`src/rtl/modport_slave_pkg.sv`:
```
// axi_lite_pkg: AXI4-Lite response codes, bus widths and the slave write-channel state type
package axi_lite_pkg;
  localparam int AXI_DATA_WIDTH = 32;
  localparam int AXI_STRB_WIDTH = 4;
  typedef logic [1:0] resp_t;
  localparam resp_t OKAY   = 2'b00;
  localparam resp_t EXOKAY = 2'b01;
  localparam resp_t SLVERR = 2'b10;
  localparam resp_t DECERR = 2'b11;
  typedef enum logic [2:0] {WR_IDLE, WR_AW, WR_W, WR_BOTH, WR_RESP} wr_state_t;
endpackage

```
`src/rtl/modport_slave_if.sv`:
```
// modport_slave_if: AXI4-Lite bus bundle with master and slave views
interface modport_slave_if #(parameter int ADDR_WIDTH = 32);
  import axi_lite_pkg::*;
  logic [ADDR_WIDTH-1:0]     awaddr;
  logic [2:0]                awprot;
  logic                      awvalid;
  logic                      awready;
  logic [AXI_DATA_WIDTH-1:0] wdata;
  logic [AXI_STRB_WIDTH-1:0] wstrb;
  logic                      wvalid;
  logic                      wready;
  resp_t                     bresp;
  logic                      bvalid;
  logic                      bready;
  logic [ADDR_WIDTH-1:0]     araddr;
  logic [2:0]                arprot;
  logic                      arvalid;
  logic                      arready;
  logic [AXI_DATA_WIDTH-1:0] rdata;
  resp_t                     rresp;
  logic                      rvalid;
  logic                      rready;
  modport master (
    output awaddr, awprot, awvalid, wdata, wstrb, wvalid, bready, araddr, arprot, arvalid, rready,
    input  awready, wready, bresp, bvalid, arready, rdata, rresp, rvalid
  );
  modport slave (
    input  awaddr, awprot, awvalid, wdata, wstrb, wvalid, bready, araddr, arprot, arvalid, rready,
    output awready, wready, bresp, bvalid, arready, rdata, rresp, rvalid
  );
endinterface

```
`src/rtl/modport_slave_regfile.sv`:
```
// modport_slave_regfile: NUM_REGS x 32-bit registers with a byte-strobed write port, one async read port and a flat view
module modport_slave_regfile
  import axi_lite_pkg::*;
#(
  parameter int          NUM_REGS    = 16,
  parameter logic [31:0] RESET_VALUE = 32'h0
) (
  input  logic                                   clk,
  input  logic                                   rst,
  input  logic                                   i_we,
  input  logic [$clog2(NUM_REGS)-1:0]            i_widx,
  input  logic [AXI_DATA_WIDTH-1:0]              i_wdata,
  input  logic [AXI_STRB_WIDTH-1:0]              i_wstrb,
  input  logic [$clog2(NUM_REGS)-1:0]            i_ridx,
  output logic [AXI_DATA_WIDTH-1:0]              o_rdata,
  output logic [NUM_REGS*AXI_DATA_WIDTH-1:0]     o_reg_out
);
  logic [AXI_DATA_WIDTH-1:0] r_regs [NUM_REGS];
  // byte-enabled register update
  always_ff @(posedge clk) begin
    if (rst) begin
      for (int i = 0; i < NUM_REGS; i++) r_regs[i] <= RESET_VALUE;
    end else if (i_we) begin
      for (int b = 0; b < AXI_STRB_WIDTH; b++)
        if (i_wstrb[b]) r_regs[i_widx][8*b +: 8] <= i_wdata[8*b +: 8];
    end
  end
  assign o_rdata = r_regs[i_ridx];
  for (genvar k = 0; k < NUM_REGS; k++) begin : g_flat
    assign o_reg_out[AXI_DATA_WIDTH*k +: AXI_DATA_WIDTH] = r_regs[k];
  end
endmodule

```
`src/rtl/modport_slave.sv`:
```
// modport_slave: AXI4-Lite slave register bank exposing every register on a flat output bus
module modport_slave
  import axi_lite_pkg::*;
#(
  parameter int          ADDR_WIDTH  = 32,
  parameter int          NUM_REGS    = 16,
  parameter logic [31:0] RESET_VALUE = 32'h0
) (
  input  logic                               aclk,
  input  logic                               areset,
  modport_slave_if.slave                     s_axi,
  output logic [NUM_REGS*AXI_DATA_WIDTH-1:0] reg_out
);
  localparam int IW = $clog2(NUM_REGS);
  localparam logic [ADDR_WIDTH-1:0] SPAN = ADDR_WIDTH'(NUM_REGS*4);
  wr_state_t                 r_state, w_next;
  logic [ADDR_WIDTH-1:0]     r_awaddr;
  logic [AXI_DATA_WIDTH-1:0] r_wdata, r_rdata, w_rd_reg;
  logic [AXI_STRB_WIDTH-1:0] r_wstrb;
  resp_t                     r_bresp, r_rresp;
  logic                      r_rvalid;
  logic                      w_awready, w_wready, w_bvalid, w_commit;
  logic                      w_aw_hs, w_w_hs, w_ar_hs, w_aw_ok, w_ar_ok;
  logic                      w_unused;
  assign w_aw_hs  = s_axi.awvalid && w_awready;
  assign w_w_hs   = s_axi.wvalid && w_wready;
  assign w_ar_hs  = s_axi.arvalid && !r_rvalid;
  assign w_aw_ok  = r_awaddr < SPAN;
  assign w_ar_ok  = s_axi.araddr < SPAN;
  assign w_unused = ^{s_axi.awprot, s_axi.arprot};
  // write-channel state register
  always_ff @(posedge aclk) begin
    if (areset) r_state <= WR_IDLE;
    else r_state <= w_next;
  end
  // write-channel next state: collect AW and W in either order, commit, then wait for bready
  always_comb begin
    w_next = r_state;
    case (r_state)
      WR_IDLE: w_next = (w_aw_hs && w_w_hs) ? WR_BOTH : w_aw_hs ? WR_AW : w_w_hs ? WR_W : WR_IDLE;
      WR_AW:   w_next = w_w_hs ? WR_BOTH : WR_AW;
      WR_W:    w_next = w_aw_hs ? WR_BOTH : WR_W;
      WR_BOTH: w_next = WR_RESP;
      WR_RESP: w_next = s_axi.bready ? WR_IDLE : WR_RESP;
      default: w_next = WR_IDLE;
    endcase
  end
  // write-channel outputs decoded from state only, so ready never depends on valid
  always_comb begin
    w_awready = (r_state == WR_IDLE) || (r_state == WR_W);
    w_wready  = (r_state == WR_IDLE) || (r_state == WR_AW);
    w_bvalid  = r_state == WR_RESP;
    w_commit  = r_state == WR_BOTH;
  end
  // capture address/data on their handshakes and the response at commit
  always_ff @(posedge aclk) begin
    if (areset) begin
      r_awaddr <= '0;
      r_wdata  <= '0;
      r_wstrb  <= '0;
      r_bresp  <= OKAY;
    end else begin
      if (w_aw_hs) r_awaddr <= s_axi.awaddr;
      if (w_w_hs) begin
        r_wdata <= s_axi.wdata;
        r_wstrb <= s_axi.wstrb;
      end
      if (w_commit) r_bresp <= w_aw_ok ? OKAY : SLVERR;
    end
  end
  // read channel: register the response at the AR handshake, hold it until rready
  always_ff @(posedge aclk) begin
    if (areset) begin
      r_rvalid <= 1'b0;
      r_rdata  <= '0;
      r_rresp  <= OKAY;
    end else if (w_ar_hs) begin
      r_rvalid <= 1'b1;
      r_rdata  <= w_ar_ok ? w_rd_reg : '0;
      r_rresp  <= w_ar_ok ? OKAY : SLVERR;
    end else if (s_axi.rready) begin
      r_rvalid <= 1'b0;
    end
  end
  assign s_axi.awready = w_awready;
  assign s_axi.wready  = w_wready;
  assign s_axi.bvalid  = w_bvalid;
  assign s_axi.bresp   = r_bresp;
  assign s_axi.arready = !r_rvalid;
  assign s_axi.rvalid  = r_rvalid;
  assign s_axi.rdata   = r_rdata;
  assign s_axi.rresp   = r_rresp;
  modport_slave_regfile #(
    .NUM_REGS    (NUM_REGS),
    .RESET_VALUE (RESET_VALUE)
  ) u_regfile (
    .clk       (aclk),
    .rst       (areset),
    .i_we      (w_commit && w_aw_ok),
    .i_widx    (r_awaddr[2 +: IW]),
    .i_wdata   (r_wdata),
    .i_wstrb   (r_wstrb),
    .i_ridx    (s_axi.araddr[2 +: IW]),
    .o_rdata   (w_rd_reg),
    .o_reg_out (reg_out)
  );
endmodule

```
`src/flat_wrapper.sv`:
```
// flat-port wrapper written by rule: the top's interface ports become plain ports
module modport_slave_flat import axi_lite_pkg::*;
#(
  parameter int          ADDR_WIDTH  = 32,
  parameter int          NUM_REGS    = 16,
  parameter logic [31:0] RESET_VALUE = 32'h0
)
  (aclk, areset, reg_out, s_axi_awaddr, s_axi_awprot, s_axi_awvalid, s_axi_wdata, s_axi_wstrb, s_axi_wvalid, s_axi_bready, s_axi_araddr, s_axi_arprot, s_axi_arvalid, s_axi_rready, s_axi_awready, s_axi_wready, s_axi_bresp, s_axi_bvalid, s_axi_arready, s_axi_rdata, s_axi_rresp, s_axi_rvalid);
  modport_slave_if #(.ADDR_WIDTH(ADDR_WIDTH)) s_axi_i ();
  input  logic aclk;
  input  logic areset;
  output logic [NUM_REGS*AXI_DATA_WIDTH-1:0] reg_out;
  input wire logic [$bits(s_axi_i.awaddr)-1:0] s_axi_awaddr;
  input wire logic [$bits(s_axi_i.awprot)-1:0] s_axi_awprot;
  input wire logic [$bits(s_axi_i.awvalid)-1:0] s_axi_awvalid;
  input wire logic [$bits(s_axi_i.wdata)-1:0] s_axi_wdata;
  input wire logic [$bits(s_axi_i.wstrb)-1:0] s_axi_wstrb;
  input wire logic [$bits(s_axi_i.wvalid)-1:0] s_axi_wvalid;
  input wire logic [$bits(s_axi_i.bready)-1:0] s_axi_bready;
  input wire logic [$bits(s_axi_i.araddr)-1:0] s_axi_araddr;
  input wire logic [$bits(s_axi_i.arprot)-1:0] s_axi_arprot;
  input wire logic [$bits(s_axi_i.arvalid)-1:0] s_axi_arvalid;
  input wire logic [$bits(s_axi_i.rready)-1:0] s_axi_rready;
  output wire logic [$bits(s_axi_i.awready)-1:0] s_axi_awready;
  output wire logic [$bits(s_axi_i.wready)-1:0] s_axi_wready;
  output wire logic [$bits(s_axi_i.bresp)-1:0] s_axi_bresp;
  output wire logic [$bits(s_axi_i.bvalid)-1:0] s_axi_bvalid;
  output wire logic [$bits(s_axi_i.arready)-1:0] s_axi_arready;
  output wire logic [$bits(s_axi_i.rdata)-1:0] s_axi_rdata;
  output wire logic [$bits(s_axi_i.rresp)-1:0] s_axi_rresp;
  output wire logic [$bits(s_axi_i.rvalid)-1:0] s_axi_rvalid;
  assign s_axi_i.awaddr = s_axi_awaddr;
  assign s_axi_i.awprot = s_axi_awprot;
  assign s_axi_i.awvalid = s_axi_awvalid;
  assign s_axi_i.wdata = s_axi_wdata;
  assign s_axi_i.wstrb = s_axi_wstrb;
  assign s_axi_i.wvalid = s_axi_wvalid;
  assign s_axi_i.bready = s_axi_bready;
  assign s_axi_i.araddr = s_axi_araddr;
  assign s_axi_i.arprot = s_axi_arprot;
  assign s_axi_i.arvalid = s_axi_arvalid;
  assign s_axi_i.rready = s_axi_rready;
  assign s_axi_awready = s_axi_i.awready;
  assign s_axi_wready = s_axi_i.wready;
  assign s_axi_bresp = s_axi_i.bresp;
  assign s_axi_bvalid = s_axi_i.bvalid;
  assign s_axi_arready = s_axi_i.arready;
  assign s_axi_rdata = s_axi_i.rdata;
  assign s_axi_rresp = s_axi_i.rresp;
  assign s_axi_rvalid = s_axi_i.rvalid;
  modport_slave #(.ADDR_WIDTH(ADDR_WIDTH), .NUM_REGS(NUM_REGS), .RESET_VALUE(RESET_VALUE)) u_core (.aclk(aclk), .areset(areset), .s_axi(s_axi_i), .reg_out(reg_out));
endmodule
```
`config.mk`:
```
export PLATFORM = ihp-sg13g2
export DESIGN_NAME = modport_slave_flat
export DESIGN_NICKNAME = d
export VERILOG_FILES = /design/src/rtl/modport_slave_pkg.sv /design/src/rtl/modport_slave_if.sv /design/src/rtl/modport_slave_regfile.sv /design/src/rtl/modport_slave.sv /design/src/flat_wrapper.sv
export SDC_FILE = /design/constraint.sdc
export NUM_CORES = 1
export LEC_CHECK = 0
export ABC_AREA = 1
export BUFFER_PORTS_ARGS = -buffer_cell sg13g2_buf_2
export CAP_MARGIN = 20
export CORE_MARGIN = 18
export CORE_UTILIZATION = 25
export CTS_CLUSTER_SIZE = 7
export DETAILED_ROUTE_END_ITERATION = 8
export GPL_ROUTABILITY_DRIVEN = 0
export SLEW_MARGIN = 30
export SYNTH_ARGS = -nofsm -noshare
export SYNTH_HDL_FRONTEND = slang
export SYNTH_SLANG_ARGS = --single-unit
export TNS_END_PERCENT = 1
```
`constraint.sdc`:
```
create_clock -name aclk -period 1.4 [get_ports aclk]
set_input_delay 0.28 -clock aclk [delete_from_list [all_inputs] [get_ports aclk]]
set_output_delay 0.28 -clock aclk [all_outputs]
set_load 0.02 [all_outputs]
```
==> summary by stage <==
Floorplan
The starting utilization of the core area is 25.14%. The number of top-level pins is 666. Measured along the x axis, the die boundary spans 541.0 um.

The overall die area is 292700 um2. The core region is 253600 um2. For this floorplan the total number of well-tap instances is 0.

The floorplan step set the die height to 541.0 um. The floorplan has 133 rows.

Timing
The maximum achievable frequency is 0.5568 GHz. The transition time at the pin with the least slew margin is 0.5117 ns. Setup repair after global routing could not meet its margin everywhere. The total negative setup slack is -37.18 ns. The max-slew violation count came to 0. The clock tree skew after final layout is 0.04811 ns. The shortest period the worst path allows is 1.796 ns. Dividing the final minimum period by the clock period gives 128.3%. The number of setup violations in the final report is 467.

After layout, the worst setup slack is -0.3961 ns. The tightest hold path in the finished design has a slack of 0.1315 ns. The max-fanout violation count is 1.

The final hold violation count is 0. The worst pin sits at a relative slew slack of 79.59%.

Synthesis
Dividing the synthesized area by the synthesized cell count gives 15.96 um2. Synthesis handed over a netlist of 3996 instances. The number of warning messages in the yosys log is 1.

The number of different library cells used by synthesis comes to 24. The cell area that synthesis handed to floorplanning was 63760 um2. Summing the sequential cell areas from Yosys gives 47.33% of the chip area. Counting flops and latches in the post-synthesis netlist gives 616.

Route
The number of DRC violations after detailed routing is 0. The number of DRC markers after the initial detailed-route iteration is 2134. Summed over all layers, the routed wires come to 219900 um.

After detailed routing, the average wire length per cell comes to 37.80 um. The detail route stage leaves a number of antenna-violating nets equal to 0. The iteration count of the initial detailed-routing pass is 5.

In the routed layout, each cell is associated on average with a via count of 5.607. The via count is 32619.

Critical path
The buffering stage count on the worst path with inverters included is 21. The critical path capture point type is a flop. STA classifies the critical path startpoint as a flop. The cell at the slowest stage of the critical path is sg13g2_dfrbpq_1. Along the worst path, the maximum fanout reaches 2. The worst endpoint required time is 1.67 ns. For the worst setup path, the data arrival time is 2.07 ns.

The worst register-to-register path has a setup slack of -0.40 ns. The largest stage delay on the critical path is 0.18 ns. Among cell families on the critical path, the largest total delay comes from buffers and inverters.

The cell occurring most often along the worst timing path is sg13g2_buf_1. The signal on the critical path passes through buf_1 -> buf_1 -> buf_1 -> buf_1 -> buf_1 -> buf_1 -> buf_1 -> buf_1 -> buf_1 -> buf_1 -> buf_1 -> buf_1 -> buf_1 -> buf_1 -> buf_1 -> buf_1 -> buf_1 -> buf_1 -> buf_1 -> buf_2 -> inv_2 -> a21oi_1. The worst setup path is of the flop to flop kind.

Outcome
The final reports fail on fanout limit, setup timing. The flow ran to the end, but the final reports show violations.

Final layout
The count of antenna diodes in the layout is 0. Of the cells placed in the final design, the portion with a size suffix greater than 1 is 36.73%. The design area is 85860 um2. The number of nets at the end of the flow is 5925. The number of filler instances in the final layout is 16432. Excluding fillers, the count of instances in the completed layout stands at 5818. From synthesis to final layout, the design area changed by 34.66%.

Clocking
The later pin in the worst-skew pair is clocked with a latency of 0.40 ns. The library cell used as clock root buffer is sg13g2_buf_16. CTS saw 616 sinks.

The number of clock buffers inserted by TritonCTS is 105. Clock-pin slew was measured on the worst setup and hold paths at 0.03 ns. The clock tree from TritonCTS is done. Counting along the longest clock path gives a buffer depth of 3. The H-tree was split into 4 levels.

Global route
The first global-routing pass estimated 298800 um of wire. The via count of the first global-routing pass came to 32731. For this run, the total global-route usage over all layers was measured as 9.384%. The initial antenna violation count came to 0. The residual overflow from global routing is 0.

Entering global routing, the biggest net connects 17 pins.

Power
Dividing total power by cell area gives a power density of 523.3 nW/um2. The post-layout total power is 0.04493 W. The worst IR drop on VDD is 29440 uV. The reported leakage power is 11130 nW.

Flow run
The total of max-cap violations is 0.

Placed design
In this run the tool buffered the top-level ports with 653 buffer cells. The standard cell area after detailed placement is 79000 um2. The wire-length estimate of the detail-placed layout is 183100 um.

Counting tap cells, the placed design contains a total of 5624 instances.

Min path
The worst hold-check path type is input pin to flop.
layer usage:
layer	track usage, %	part of all wire (%)	wire length, um
Metal2	19.82	45	99190
Metal3	17.30	50	110500
Metal4	0.6316	4.6	10060
Metal5	0	0.072	158
registers in the layout, indices dropped and copies added (netlist names):
register and cells:
u_core.s_axi.bresp 1, u_core.r_wstrb 4, u_core.u_regfile.r_regs 512, u_core.r_wdata 32
u_core.s_axi.rdata 32, u_core.r_state 3, u_core.s_axi.rresp 1, u_core.r_awaddr 30
u_core.s_axi.rvalid 1
power by group:
part           switching, W  internal [W]  total (W)
Combinational       0.00178       0.00113    0.00292
Sequential         0.000197        0.0241     0.0243
Clock               0.00605        0.0117     0.0178
Total               0.00803        0.0369     0.0449
worst reg2reg max path, stage by stage (launching register included):
cell	delay (ns)
sg13g2_dfrbpq_1	0.18
sg13g2_buf_1	0.07
sg13g2_buf_1	0.06
sg13g2_buf_1	0.07
sg13g2_buf_1	0.06
sg13g2_buf_1	0.06
sg13g2_buf_1	0.07
sg13g2_buf_1	0.08
sg13g2_buf_1	0.07
sg13g2_buf_1	0.07
sg13g2_buf_1	0.08
sg13g2_buf_1	0.07
sg13g2_buf_1	0.06
sg13g2_buf_1	0.07
sg13g2_buf_1	0.09
sg13g2_buf_1	0.08
sg13g2_buf_1	0.06
sg13g2_buf_1	0.07
sg13g2_buf_1	0.08
sg13g2_buf_1	0.08
sg13g2_buf_2	0.08
sg13g2_inv_2	0.03
sg13g2_a21oi_1	0.05
Yosys cell counts:
library cell / n / area (um2)
sg13g2_nor2_2: 4 / 43.55
sg13g2_nor3_1: 3 / 27.22
sg13g2_buf_8: 108 / 2547
sg13g2_nor2_1: 31 / 225.0
sg13g2_nand3_1: 1064 / 9653
sg13g2_inv_1: 81 / 440.9
sg13g2_a21oi_1: 100 / 907.2
sg13g2_buf_16: 8 / 362.9
sg13g2_inv_2: 7 / 50.80
sg13g2_dfrbpq_1: 616 / 30180
sg13g2_buf_2: 78 / 707.6
sg13g2_buf_1: 120 / 870.9
sg13g2_nor2b_2: 1 / 12.70
sg13g2_inv_8: 15 / 272.2
sg13g2_nand2_2: 802 / 8731
sg13g2_nor4_1: 4 / 43.55
sg13g2_nand2_1: 790 / 5734
sg13g2_inv_16: 50 / 1724
sg13g2_nor2b_1: 3 / 27.22
sg13g2_o21ai_1: 70 / 635.0
sg13g2_buf_4: 37 / 537.1
sg13g2_tiehi: 1 / 7.258
sg13g2_nand2b_1: 2 / 18.14
sg13g2_tielo: 1 / 7.258
kinds of logic after synthesis:
family	count (synthesis)	synth area share (%)
flip-flops	616	47.33
AO/OA/AOI/OAI	170	2.419
buffers and inverters	504	11.78
other	2	0.02276
AND/OR/NAND/NOR	2704	38.45
worst paths after layout:
check,from,to,cells after the start
max,u_core.r_awaddr[24],u_core.r_awaddr[24],22
min,s_axi_wdata[27],u_core.r_wdata[27],3
max reg2reg,u_core.r_awaddr[24],u_core.r_awaddr[24],22
min reg2reg,u_core.r_awaddr[16],u_core.r_awaddr[16],2
layout make-up:
| type | count | area (um2) | share of cell area [%] |
|---|---|---|---|
| Inverter | 153 | 2489 | 2.899 |
| Sequential cell | 616 | 30180 | 35.15 |
| Multi-Input combinational cell | 2874 | 26130 | 30.43 |
| Tie cell | 618 | 4485 | 5.224 |
| Timing Repair Buffer | 1444 | 17450 | 20.33 |
| Clock buffer | 113 | 5126 | 5.970 |
cell usage in the layout (no fill, tap or decap), types with 4 or more instances in the layout:
cell and instances:
sg13g2_buf_4 139, sg13g2_buf_1 273, sg13g2_buf_16 149, sg13g2_nor2_1 29, sg13g2_inv_16 50, sg13g2_o21ai_1 70, sg13g2_nand2_2 816, sg13g2_a21oi_1 100
sg13g2_inv_1 80, sg13g2_nor2_2 6, sg13g2_tiehi 616, sg13g2_nand2_1 776, sg13g2_buf_8 169, sg13g2_dfrbpq_1 615, sg13g2_inv_8 15, sg13g2_nand3_1 1064
sg13g2_nor4_1 4, sg13g2_dlygate4sd3_1 46, sg13g2_buf_2 781, sg13g2_inv_2 8
what timing repair did:
action	CTS	global route
gates resized for setup	26	58
hold buffers	9	37
hold endpoints to repair	9	37
setup buffers	7	28
setup endpoints to repair	497	542
pin swaps	32	47
metrics by stage:
step	setup slack (ns)	util (%)
6_report	-0.3961	33.85
5_1_grt	-0.5192	33.85
4_1_cts	-0.2176	33.34
3_5_place_dp	-0.4695	31.15
3_3_place_gp	-0.2716	31.14
2_1_floorplan	0.1107	-
Note: power is estimated with default switching activity, not from simulation.
